### src/rtl/key_expand_serial_pkg.sv
// Shared definitions for the byte-serial AES key-expansion engine.
//   - ks_nr / ks_total_bytes : round count and round-key byte count for a given NK
//   - RCON_POLY / RCON_INIT  : GF(2^8) reduction constant and first Rcon value
//   - ks_state_e             : engine state encoding
//   - xtime                  : multiply-by-x in GF(2^8)
package key_expand_serial_pkg;

    localparam logic [7:0] RCON_POLY = 8'h1b;
    localparam logic [7:0] RCON_INIT = 8'h01;

    typedef enum logic [2:0] {
        ST_IDLE  = 3'd0,
        ST_LOAD  = 3'd1,
        ST_CALC  = 3'd2,
        ST_SWAIT = 3'd3,
        ST_OUT   = 3'd4
    } ks_state_e;

    function automatic int ks_nr(input int nk);
        return nk + 6;
    endfunction

    // 16 bytes per round key, NR+1 round keys.
    function automatic int ks_total_bytes(input int nk);
        return 16 * (ks_nr(nk) + 1);
    endfunction

    function automatic logic [7:0] xtime(input logic [7:0] b);
        return {b[6:0], 1'b0} ^ (b[7] ? RCON_POLY : 8'h00);
    endfunction

endpackage

### src/rtl/ks_rcon_gen.sv
// Rcon generator: 8-bit register holding the current round constant.
//   clk, rst : clock, asynchronous active-high reset (value returns to 01)
//   init     : reload 01 (start of a new key)
//   advance  : step to xtime(rcon)
//   rcon     : current round constant
module ks_rcon_gen
    import key_expand_serial_pkg::*;
(
    input  logic       clk,
    input  logic       rst,
    input  logic       init,
    input  logic       advance,
    output logic [7:0] rcon
);

    logic [7:0] rcon_q;
    logic [7:0] rcon_d;

    always_comb begin
        rcon_d = rcon_q;
        if (init) begin
            rcon_d = RCON_INIT;
        end else if (advance) begin
            rcon_d = xtime(rcon_q);
        end
    end

    always_ff @(posedge clk or posedge rst) begin
        if (rst) begin
            rcon_q <= RCON_INIT;
        end else begin
            rcon_q <= rcon_d;
        end
    end

    assign rcon = rcon_q;

endmodule

### src/rtl/key_expand_serial.sv
// Byte-serial AES key expansion (AES-128/192/256 via NK = 4/6/8).
// Loads the cipher key one byte per key_valid/key_ready handshake, then streams
// every round-key byte over rk_valid/rk_ready, using an external shared S-box
// with SBOX_LAT cycles of latency.
//   start, key_in, key_valid, key_ready : key-load interface
//   sbox_in (registered), sbox_out      : shared S-box port
//   rk_out (registered), rk_valid, rk_ready, rk_last, round_idx : round-key stream
//   busy                                : engine not idle
module key_expand_serial
    import key_expand_serial_pkg::*;
#(
    parameter int NK       = 4,
    parameter int SBOX_LAT = 1
) (
    input  logic       clk,
    input  logic       rst,
    input  logic       start,
    input  logic [7:0] key_in,
    input  logic       key_valid,
    output logic       key_ready,
    output logic [7:0] sbox_in,
    input  logic [7:0] sbox_out,
    output logic [7:0] rk_out,
    output logic       rk_valid,
    input  logic       rk_ready,
    output logic       rk_last,
    output logic [3:0] round_idx,
    output logic       busy
);

    localparam int         WIN       = 4 * NK;
    localparam int         IW        = $clog2(WIN);
    localparam logic [7:0] LAST_CNT  = 8'(ks_total_bytes(NK) - 1);
    localparam logic [7:0] KEY_BYTES = 8'(WIN);
    localparam logic [7:0] LOAD_LAST = 8'(WIN - 1);
    localparam logic [3:0] WMOD_LAST = 4'(NK - 1);
    localparam logic [1:0] LAT_LAST  = 2'(SBOX_LAT - 1);

    ks_state_e  state_q, state_d;
    logic [7:0] window_q [WIN];
    logic [7:0] window_d [WIN];
    logic [7:0] cnt_q, cnt_d;
    logic [3:0] wmod_q, wmod_d;     // word index mod NK
    logic [1:0] lat_q, lat_d;
    logic [7:0] rk_out_q, rk_out_d;
    logic [7:0] sbox_in_q, sbox_in_d;

    logic       shift_en;
    logic [7:0] shift_byte;
    logic       rcon_init, rcon_adv;
    logic [7:0] rcon;

    ks_rcon_gen u_rcon (
        .clk     (clk),
        .rst     (rst),
        .init    (rcon_init),
        .advance (rcon_adv),
        .rcon    (rcon)
    );

    // Window: position 0 is the oldest byte; new bytes enter at WIN-1.
    genvar gi;
    for (gi = 0; gi < WIN; gi++) begin : g_win
        if (gi == WIN - 1) begin : g_tail
            assign window_d[gi] = shift_en ? shift_byte : window_q[gi];
        end else begin : g_body
            assign window_d[gi] = shift_en ? window_q[gi + 1] : window_q[gi];
        end
        always_ff @(posedge clk or posedge rst) begin
            if (rst) begin
                window_q[gi] <= 8'h00;
            end else begin
                window_q[gi] <= window_d[gi];
            end
        end
    end

    // Byte/word decode of the byte currently being produced.
    logic [1:0]    j;
    logic          key_word, rot_word, sub_word, rcon_byte;
    logic [1:0]    k_sel;
    logic [IW-1:0] sub_idx;

    assign j         = cnt_q[1:0];
    assign key_word  = (cnt_q < KEY_BYTES);
    assign rot_word  = (wmod_q == 4'd0);
    assign sub_word  = !key_word && (rot_word || (NK == 8 && wmod_q == 4'd4));
    assign rcon_byte = !key_word && rot_word && (j == 2'd0);
    // RotWord picks the next byte of w[i-1]; the 2-bit add wraps mod 4.
    assign k_sel     = rot_word ? j + 2'd1 : j;
    // w[i-1] byte k sits at window position WIN-4+k-j.
    assign sub_idx   = IW'(WIN - 4) + IW'(k_sel) - IW'(j);

    always_comb begin
        state_d    = state_q;
        cnt_d      = cnt_q;
        wmod_d     = wmod_q;
        lat_d      = lat_q;
        rk_out_d   = rk_out_q;
        sbox_in_d  = sbox_in_q;
        shift_en   = 1'b0;
        shift_byte = key_in;
        rcon_init  = 1'b0;
        rcon_adv   = 1'b0;
        case (state_q)
            ST_IDLE: begin
                if (start) begin
                    state_d   = ST_LOAD;
                    cnt_d     = 8'd0;
                    rcon_init = 1'b1;
                end
            end
            ST_LOAD: begin
                if (key_valid) begin
                    shift_en = 1'b1;
                    if (cnt_q == LOAD_LAST) begin
                        cnt_d   = 8'd0;
                        wmod_d  = 4'd0;
                        state_d = ST_CALC;
                    end else begin
                        cnt_d = cnt_q + 8'd1;
                    end
                end
            end
            ST_CALC: begin
                if (key_word) begin
                    rk_out_d = window_q[0];
                    state_d  = ST_OUT;
                end else if (sub_word) begin
                    sbox_in_d = window_q[sub_idx];
                    lat_d     = 2'd0;
                    state_d   = ST_SWAIT;
                end else begin
                    rk_out_d = window_q[0] ^ window_q[WIN-4];
                    state_d  = ST_OUT;
                end
            end
            ST_SWAIT: begin
                if (lat_q == LAT_LAST) begin
                    rk_out_d = window_q[0] ^ sbox_out ^ (rcon_byte ? rcon : 8'h00);
                    state_d  = ST_OUT;
                end else begin
                    lat_d = lat_q + 2'd1;
                end
            end
            ST_OUT: begin
                if (rk_ready) begin
                    // Key words re-enter the window, so it always holds the last WIN bytes.
                    shift_en   = 1'b1;
                    shift_byte = rk_out_q;
                    rcon_adv   = rcon_byte;
                    if (j == 2'd3) begin
                        wmod_d = (wmod_q == WMOD_LAST) ? 4'd0 : wmod_q + 4'd1;
                    end
                    if (cnt_q == LAST_CNT) begin
                        cnt_d   = 8'd0;
                        wmod_d  = 4'd0;
                        state_d = ST_IDLE;
                    end else begin
                        cnt_d   = cnt_q + 8'd1;
                        state_d = ST_CALC;
                    end
                end
            end
            default: state_d = ST_IDLE;
        endcase
    end

    always_ff @(posedge clk or posedge rst) begin
        if (rst) begin
            state_q   <= ST_IDLE;
            cnt_q     <= 8'd0;
            wmod_q    <= 4'd0;
            lat_q     <= 2'd0;
            rk_out_q  <= 8'h00;
            sbox_in_q <= 8'h00;
        end else begin
            state_q   <= state_d;
            cnt_q     <= cnt_d;
            wmod_q    <= wmod_d;
            lat_q     <= lat_d;
            rk_out_q  <= rk_out_d;
            sbox_in_q <= sbox_in_d;
        end
    end

    assign key_ready = (state_q == ST_LOAD);
    assign rk_valid  = (state_q == ST_OUT);
    assign rk_last   = (state_q == ST_OUT) && (cnt_q == LAST_CNT);
    assign round_idx = (state_q == ST_OUT) ? cnt_q[7:4] : 4'd0;
    assign busy      = (state_q != ST_IDLE);
    assign rk_out    = rk_out_q;
    assign sbox_in   = sbox_in_q;

endmodule

### config.mk
export PLATFORM = asap7
export DESIGN_NAME = key_expand_serial
export DESIGN_NICKNAME = d
export VERILOG_FILES = /design/src/rtl/key_expand_serial_pkg.sv /design/src/rtl/ks_rcon_gen.sv /design/src/rtl/key_expand_serial.sv
export SDC_FILE = /design/constraint.sdc
export NUM_CORES = 1
export LEC_CHECK = 0
export BUFFER_PORTS_ARGS = -buffer_cell BUFx2_ASAP7_75t_R
export CAP_MARGIN = 20
export CORE_ASPECT_RATIO = 1.75
export CORE_UTILIZATION = 35
export CORNER = BC
export DETAILED_ROUTE_END_ITERATION = 10
export GPL_ROUTABILITY_DRIVEN = 0
export PLACE_DENSITY = 0.58
export SLEW_MARGIN = 10
export SYNTH_ARGS = -nofsm -noshare
export SYNTH_HDL_FRONTEND = slang
export SYNTH_SLANG_ARGS = --single-unit
### constraint.sdc
# times in ps, capacitances in fF
create_clock -name clk -period 550 [get_ports clk]
set_clock_uncertainty 20 [all_clocks]
set_input_delay 110 -clock clk [delete_from_list [all_inputs] [get_ports clk]]
set_output_delay 110 -clock clk [all_outputs]
set_load 2 [all_outputs]
==> results.json, run 1 <==
{
  "drcViolationCount": 0,
  "synth_area_leader_cell": "DFFASRHQNx1",
  "hold_viol": 0,
  "die_h_um": 26.7,
  "setup_tns_ps": 0,
  "io_buffers": 44,
  "cts_resized": 0,
  "netlist.area_leader.share_pct": 52.5,
  "clk_latency_ps": 61,
  "start_util_pct": 35.4,
  "p_int_w": 0.00127,
  "syn_inst": 754,
  "tritoncts_num_sinks": 169,
  "synthArstFlopShare_pct": 100,
  "p_clk_share_pct": 26.7,
  "synthDistinctLibCells": 37,
  "nets": 958,
  "p_per_area_nw_per_um2": 14300,
  "period_share_pct": 67.9,
  "crit_fanout": 54,
  "cts_setup_buffers": 0,
  "fin_total_pwr_w": 0.00203,
  "yosysSeqAreaShare_pct": 52.5,
  "num_vias": 7741,
  "dp_slack_ps": 149,
  "dp.cells": 1099,
  "syn_avg_cell_area_sq_um": 0.162,
  "status": "finished clean",
  "layout_min_cycle_time_ps": 374,
  "diodes": 0,
  "stdcell_count": 1131,
  "track_usage_pct": 7.08,
  "rsz0062_at_grt": "false",
  "synth_commonest_cells": "169 x DFFASRHQNx1, 142 x AOI21x1, 134 x AND3x1",
  "start_kind": "register",
  "h-tree-depth": 4,
  "yosys_warnings": 1,
  "hold_class": "reg -> reg",
  "synth.area.top_cells": "DFFASRHQNx1 52%, AOI21x1 14%, AND3x1 9.6%",
  "seq_power_share_pct": 41.4,
  "ys.flop_type": "DFFASRHQNx1",
  "ir_drop_uv": 4190,
  "grt.overflow.total": 0,
  "die_w_um": 16.1,
  "syn_to_final_growth_pct": 16.1,
  "crit_type": "reg -> reg",
  "ioPinCount": 45,
  "first_pass_iters": 4,
  "cts_root_buf": "BUFx8",
  "worst_slack_ps": 176,
  "endpoint_kind": "register",
  "cts_tree": "built",
  "required_ps": 580,
  "placementRows": 91,
  "max_freq_ghz": 2.68,
  "cts_inserted_buffers": 17,
  "netlist_area_sq_um": 122,
  "vias_per_cell": 6.84,
  "grt_pass1_wl_um": 3880,
  "core_sq_um": 345,
  "setup_violations": 0,
  "p_sw_w": 0.000762,
  "maxSlewViolCount": 0,
  "worst_pin_slew_ps": 191,
  "drtIter0Drc": 199,
  "synth_most_common_cell": "DFFASRHQNx1",
  "path_clk_slew_ps": 11,
  "cts.path.max_buffers": 2,
  "wl_per_cell_um": 2.17,
  "drive_gt1_share_pct": 19.4,
  "dp_hpwl_um": 1650,
  "cp.arrival_ps": 404,
  "netSwitchingFraction_pct": 37.5,
  "max_slew_margin_pct": 40.4,
  "hold_buffers": 0,
  "p_comb_share_pct": 31.9,
  "fp.dieArea_sq_um": 431,
  "synth-seq-cells": 169,
  "cap_violations": 0,
  "finalWirelength_um": 2450,
  "grt_pass1_vias": 7032,
  "grt_max_degree": 75,
  "post-route-util_pct": 41.1,
  "total_leakage_power_nw": 75.9,
  "drtAntennaViolNets": 0
}
[critical path, stage by stage, from the launching register on]
cell and delay [ps]:
DFFASRHQNx1 68, INVx2 25, OR4x2 74, NAND2x2 83, BUFx3 50, AOI21x1 12
[worst paths after layout]
check / startpoint / slack (ps) / endpoint / depth (start not counted)
min reg2reg: window_q[33]$_DFFE_PP0P_ / 12 / window_q[41]$_DFFE_PP0P_ / 1
min: window_q[33]$_DFFE_PP0P_ / 12 / window_q[41]$_DFFE_PP0P_ / 1
max reg2reg: state_q[2]$_DFFE_PP0P_ / 176 / window_q[11]$_DFFE_PP0P_ / 5
max in group asynchronous: rst / 362 / window_q[121]$_DFFE_PP0P_ / 4
min in group asynchronous: rst / 40 / sbox_in[3]$_DFFE_PP0P_ / 2
max: state_q[2]$_DFFE_PP0P_ / 176 / window_q[11]$_DFFE_PP0P_ / 5
[cell usage in the layout (no fill, tap or decap), types with 16 or more instances in the layout]
master	count
AND2x2	16
AND3x1	134
AO21x1	21
AOI21x1	142
BUFx16f	17
BUFx2	46
DFFASRHQNx1	169
INVx1	36
NAND2x1	29
TIEHIx1	169
XNOR2x2	26
[sequential cells by signal, summed over array words and instances, names as in the netlist]
register,count
cnt_q,8
lat_q,2
rk_out,8
sbox_in,8
state_q,3
u_rcon.rcon,8
window_q,128
wmod_q,4
[final cells by class]
class                      instances  area (sq um)
tap                              182          5.31
tie                              169          7.39
sequential                       169          64.1
inverter                          39          1.76
fill                            1671           203
timing repair buffer              56          4.55
clock buffer                      23          6.33
clock inverter                     8         0.714
multi-input combinational        485          51.7
[per-layer routing]
metal  track usage [%]  up-vias  wire (um)
M7                   0        -          0
M6                   0        0          0
M5                2.08        0         50
M4                1.33       34        117
M3                15.4      279       1360
M2                15.6     4583        922
M1                   -     2845          -
[logic make-up after synthesis]
| family | Yosys count | share of synthesized area [%] |
|---|---|---|
| xor+xnor | 27 | 3.55 |
| other cells | 1 | 0.0358 |
| flops | 169 | 52.5 |
| simple gates | 247 | 18.7 |
| buf+inv | 99 | 5.27 |
| compound gates | 211 | 20.0 |
[power by group through the flow]
| stage | combinational [W] | sequential (W) | clock, W |
|---|---|---|---|
| after floorplan | 0.000607 | 0.000809 | 0 |
| after global placement | 0.000641 | 0.000852 | 0 |
| after detailed placement | 0.000647 | 0.000851 | 0 |
| after CTS | 0.000648 | 0.000843 | 0.000546 |
| after global routing | 0.000680 | 0.000852 | 0.000562 |
| final | 0.000648 | 0.000840 | 0.000541 |
[stage by stage]
step	instance area [sq um]	hold slack, ps
5_1_grt	142	13.7
2_1_floorplan	129	17.3
4_1_cts	141	14.5
3_3_place_gp	134	17.6
6_report	142	11.7
3_5_place_dp	134	18.1
No activity file was read; power rests on OpenSTA's default activity.
==> run 2, diff against run 1 <==
==> constraint.sdc (replaced) <==
# times in ps, capacitances in fF
create_clock -name clk -period 330 [get_ports clk]
set_clock_uncertainty 20 [all_clocks]
set_input_delay 66 -clock clk [delete_from_list [all_inputs] [get_ports clk]]
set_output_delay 66 -clock clk [all_outputs]
set_load 2 [all_outputs]
==> run 2 against run 1 <==
  * Count of clock-buffer cells in the layout is 5 higher
  * Cell count increased by 0.44%
  * Core utilization is 0.25 points higher
  * Register-to-register slack worse by 140 ps
  * Global-route usage increased by 0.096 points
  * Power grew 67%
  * Critical path type is now reg -> out
  * Largest cell class unchanged
  * Largest power group unchanged
==> results.json, run 2 (synthesis gave the netlist of run 1 again) <==
{
  "dp_hpwl_um": 1690,
  "drcViolationCount": 0,
  "hold_viol": 0,
  "fp.dieArea_sq_um": 431,
  "cts_root_buf": "BUFx8",
  "start_kind": "register",
  "critPathMaxStageDelay_ps": 61,
  "crit_fanout": 8,
  "final_cell_mix": "169 x DFFASRHQNx1, 169 x TIEHIx1, 142 x AOI21x1",
  "io_buffers": 44,
  "route.layer.m2.wl_um": 932,
  "ir_drop_uv": 6860,
  "cp_slowest_cell": "DFFASRHQNx1",
  "ioPinCount": 45,
  "grt.overflow.total": 0,
  "h-tree-depth": 4,
  "tritoncts_num_sinks": 169,
  "rsz0062_at_grt": "false",
  "start_util_pct": 35.4,
  "regMostFlops": "window_q",
  "max_slew_margin_pct": 48.2,
  "crit_chain": "OR4x2, OR4x1, NOR2x1, BUFx2",
  "hold_class": "in -> async",
  "total_leakage_power_nw": 77.2,
  "diodes": 0,
  "die_h_um": 26.7,
  "crit_type": "reg -> out",
  "grt_max_degree": 86,
  "setup_tns_ps": 0,
  "cp.arrival_ps": 234,
  "clk_latency_ps": 62,
  "cts.path.max_buffers": 2,
  "drtAntennaViolNets": 0,
  "status": "finished clean",
  "cts_setup_buffers": 0,
  "highest_layer": "M5",
  "path_clk_slew_ps": 10,
  "dr_wl_m3_um": 1380,
  "critPathTopFamily": "simple AND/OR/NAND/NOR gates",
  "endpoint_kind": "output pin",
  "nets": 962,
  "fin_total_pwr_w": 0.00340,
  "cts_resized": 0,
  "cap_violations": 0,
  "drtIter0Drc": 224,
  "worst_pin_slew_ps": 166,
  "syn_to_final_growth_pct": 16.8,
  "setup_violations": 0,
  "hold_buffers": 0,
  "finalWirelength_um": 2470,
  "core_sq_um": 345,
  "period_share_pct": 97.1,
  "wl_m4_um": 119,
  "path_buf_inv": 1,
  "placementRows": 91,
  "grt_pass1_vias": 7152,
  "p_per_area_nw_per_um2": 23800,
  "wl_per_cell_um": 2.18,
  "first_pass_iters": 4,
  "largest_reg_flops": 128,
  "max_freq_ghz": 3.12,
  "cts_inserted_buffers": 17,
  "track_usage_pct": 7.18,
  "layout_min_cycle_time_ps": 320,
  "vias_per_cell": 6.83,
  "cts_tree": "built",
  "maxSlewViolCount": 0,
  "grt_pass1_wl_um": 3940,
  "num_vias": 7759,
  "drive_gt1_share_pct": 19.8,
  "die_w_um": 16.1,
  "required_ps": 244
}
## run 2: power breakdown
| part | switching, W | total [W] | internal (W) |
|---|---|---|---|
| combinational | 0.000668 | 0.00110 | 0.000431 |
| sequential | 0.000264 | 0.00139 | 0.00113 |
| clock | 0.000327 | 0.000905 | 0.000577 |
## run 2: layer usage
layer	GRT usage, %	up-vias
M7	0	-
M1	-	2854
M5	1.69	0
M3	15.7	270
M4	1.71	31
M6	0	0
M2	15.7	4604
## run 2: worst paths after layout
path / from / to / slack [ps] / cells after the start
max in group asynchronous: rst / rk_out[3]$_DFFE_PP0P_ / 189 / 3
min in group clk: key_in[5] / window_q[5]$_DFFE_PP0P_ / 13 / 4
hold reg to reg: window_q[61]$_DFFE_PP0P_ / window_q[69]$_DFFE_PP0P_ / 14 / 1
hold / removal: rst / sbox_in[2]$_DFFE_PP0P_ / 1 / 2
setup reg to reg: state_q[2]$_DFFE_PP0P_ / window_q[4]$_DFFE_PP0P_ / 34 / 5
setup / recovery: cnt_q[0]$_DFFE_PP0P_ / rk_last / 10 / 4
## run 2: layout make-up
type / instances / area, sq um
Timing Repair Buffer: 60 / 5.31
Tap cell: 182 / 5.31
Multi-Input combinational cell: 485 / 51.7
Tie cell: 169 / 7.39
Sequential cell: 169 / 64.1
Clock inverter: 4 / 0.365
Clock buffer: 28 / 6.78
Fill cell: 1722 / 202
Inverter: 39 / 1.76
## run 2: stage by stage
stage	worst slack (ps)	instances	utilization, %	area [sq um]	hold WS (ps)
after floorplan	21.9	922	-	129	17.3
after global placement	55.6	1104	39.3	135	17.6
after detailed placement	55.4	1104	39.3	135	18.3
after CTS	4.66	1136	41.3	143	0.649
after global routing	0.502	1136	41.3	143	0.456
final	9.60	1136	41.3	143	1.44
## run 2: worst reg2reg max path: stages (launching register included)
cell,delay [ps]
DFFASRHQNx1,66
INVx2,24
OR4x2,44
BUFx6f,26
AND2x2,87
AOI21x1,14
==> run 3, diff against run 2 <==
--- a/config.mk
+++ b/config.mk
@@ -12,8 +12,10 @@
 export CORNER = BC
 export DETAILED_ROUTE_END_ITERATION = 10
 export GPL_ROUTABILITY_DRIVEN = 0
-export PLACE_DENSITY = 0.58
+export PLACE_DENSITY_LB_ADDON = 0.15
 export SLEW_MARGIN = 10
 export SYNTH_ARGS = -nofsm -noshare
 export SYNTH_HDL_FRONTEND = slang
+export SYNTH_HIERARCHICAL = 1
+export SYNTH_MINIMUM_KEEP_SIZE = 0
 export SYNTH_SLANG_ARGS = --single-unit
==> run 3 against run 2 <==
  * Synthesized area shrank 0.18%
  * Critical path depth unchanged
  * Worst setup slack gained 13 ps
  * Critical endpoint unchanged
  * Largest power group unchanged
  * Highest routed layer unchanged
==> results.json, run 3 <==
{
  "max_freq_ghz": 3.25,
  "ir_drop_uv": 6400,
  "maxSlewViolCount": 0,
  "max_slew_margin_pct": 47.7,
  "cts_root_buf": "BUFx8",
  "hold_class": "in -> reg",
  "finalWirelength_um": 2440,
  "grt_pass1_wl_um": 3850,
  "rsz0062_at_grt": "false",
  "ys.flop_type": "DFFASRHQNx1",
  "setup_tns_ps": 0,
  "p_per_area_nw_per_um2": 25300,
  "num_vias": 7553,
  "synth_most_common_cell": "DFFASRHQNx1",
  "worstHoldEndpoint": "state_q[2]$_DFFE_PP0P_",
  "regMostFlops": "window_q",
  "core_sq_um": 345,
  "cts_setup_buffers": 0,
  "start_util_pct": 35.3,
  "synthArstFlopShare_pct": 100,
  "fp.dieArea_sq_um": 430,
  "yosysSeqAreaShare_pct": 52.6,
  "drcViolationCount": 0,
  "drtIter0Drc": 177,
  "netlist_area_sq_um": 122,
  "cts.path.max_buffers": 2,
  "synthDistinctLibCells": 32,
  "hold_path.startpoint": "rk_ready",
  "dp_hpwl_um": 1730,
  "syn_to_final_growth_pct": 18.1,
  "layout_min_cycle_time_ps": 307,
  "start_kind": "register",
  "setup_violations": 0,
  "cts_inserted_buffers": 17,
  "drtAntennaViolNets": 0,
  "required_ps": 244,
  "nets": 989,
  "gr-usage-m3_pct": 15.9,
  "placementRows": 91,
  "tritoncts_num_sinks": 169,
  "place_area_sq_um": 136,
  "synth.area.top_cells": "DFFASRHQNx1 53%, AOI21x1 13%, AND2x2 7.5%",
  "endpoint_kind": "output pin",
  "h-tree-depth": 4,
  "final_cell_mix": "169 x DFFASRHQNx1, 169 x TIEHIx1, 141 x AOI21x1",
  "path_clk_slew_ps": 12,
  "status": "finished clean",
  "syn_avg_cell_area_sq_um": 0.159,
  "total_leakage_power_nw": 79.2,
  "diodes": 0,
  "largest_reg_flops": 128,
  "io_buffers": 44,
  "r2r-end": "window_q[5]$_DFFE_PP0P_",
  "cts_tree": "built",
  "nFillCells": 1723,
  "grt_max_degree": 129,
  "drive_gt1_share_pct": 28.6,
  "gr-usage-m4_pct": 1.55,
  "die_h_um": 26.7,
  "finalInstanceArea_sq_um": 144,
  "wl_per_cell_um": 2.10,
  "grt.overflow.total": 0,
  "track_usage_pct": 7.13,
  "synth_commonest_cells": "169 x DFFASRHQNx1, 141 x AOI21x1, 105 x AND2x2",
  "cap_violations": 0,
  "crit_fanout": 7,
  "worst_pin_slew_ps": 168,
  "ioPinCount": 45,
  "synth_area_leader_cell": "DFFASRHQNx1",
  "netlist.area_leader.share_pct": 52.6,
  "syn_inst": 769,
  "die_w_um": 16.1,
  "gr-usage-m2_pct": 15.3,
  "hold_depth": 3,
  "yosys_warnings": 33,
  "reg2regPathDepth": 6,
  "clk_latency_ps": 62,
  "period_share_pct": 93.2,
  "grt-busiest-layer": "M3",
  "vias_per_cell": 6.49,
  "grt_pass1_vias": 6946,
  "r2r-start": "state_q[0]$_DFFE_PP0P_",
  "cts_resized": 0,
  "hold_viol": 0,
  "first_pass_iters": 3,
  "cp.arrival_ps": 221,
  "synth-seq-cells": 169,
  "crit_type": "reg -> out",
  "r2r_setup_slack_ps": 35
}
## run 3: cell type report
type / instances / area [sq um] / share of cell area [%]
Multi-Input combinational cell: 496 / 51.4 / 35.7
Clock buffer: 22 / 6.30 / 4.37
Timing Repair Buffer: 69 / 6.07 / 4.21
Tap cell: 182 / 5.31 / 3.69
Inverter: 46 / 2.11 / 1.47
Tie cell: 169 / 7.39 / 5.13
Sequential cell: 169 / 64.1 / 44.5
Clock inverter: 10 / 1.37 / 0.952
## run 3: per-layer routing
layer | wire length [um] | vias up | part of all wire [%]
M7 | 0 | - | 0
M6 | 0 | 0 | 0
M5 | 40 | 0 | 1.6
M4 | 102 | 32 | 4.2
M3 | 1380 | 223 | 56
M2 | 919 | 4456 | 38
M1 | - | 2842 | -
## run 3: how the worst max path moves through the flow
stage                    startpoint                      end  slack [ps]  cells after the start
6_report       cnt_q[2]$_DFFE_PP0P_                  rk_last          23                      4
5_1_grt        cnt_q[4]$_DFFE_PP0P_                  rk_last          14                      5
4_1_cts        cnt_q[4]$_DFFE_PP0P_                  rk_last          19                      5
3_5_place_dp               rk_ready  window_q[5]$_DFFE_PP0P_          59                      7
3_3_place_gp               rk_ready  window_q[5]$_DFFE_PP0P_          57                      7
2_1_floorplan  cnt_q[0]$_DFFE_PP0P_    wmod_q[2]$_DFFE_PP0P_          94                      5
## run 3: critical path: stages (launching register included)
cell and delay [ps]:
DFFASRHQNx1 50, OR4x2 45, OR4x1 38, NOR2x1 9, BUFx2 16
## run 3: kinds of logic after synthesis
| logic type | synth area share (%) |
|---|---|
| other | 0.0718 |
| DFF | 52.6 |
| and+or+nand+nor | 18.3 |
| buffers and inverters | 5.32 |
| xor gates and xnor gates | 2.50 |
| AOI/OAI and AO/OA | 21.3 |
## run 3: repair_timing
| item | in CTS | in global routing |
|---|---|---|
| endpoints found under the setup margin | 0 | 0 |
| hold endpoints to repair | 8 | 0 |
| hold buffers | 2 | 0 |
## run 3: metrics by stage
| stage | hold WS [ps] | power [W] | utilization [%] | setup slack [ps] | cells |
|---|---|---|---|---|---|
| final | 8.52 | 0.00364 | 41.7 | 22.5 | 1163 |
| after CTS | 4.79 | 0.00367 | 41.7 | 18.5 | 1163 |
| after detailed placement | 18.9 | 0.00275 | 39.5 | 59.3 | 1129 |
| after global placement | 18.5 | 0.00274 | 39.5 | 57.4 | 1129 |
| after global routing | 5.98 | 0.00377 | 41.7 | 14.0 | 1163 |
| after floorplan | 17.5 | 0.00254 | - | 94.0 | 936 |
## run 3: report_power, final
| part | switching [W] | internal [W] |
|---|---|---|
| combinational | 0.000706 | 0.000543 |
| sequential | 0.000284 | 0.00119 |
| clock | 0.000355 | 0.000564 |
| total | 0.00134 | 0.00229 |
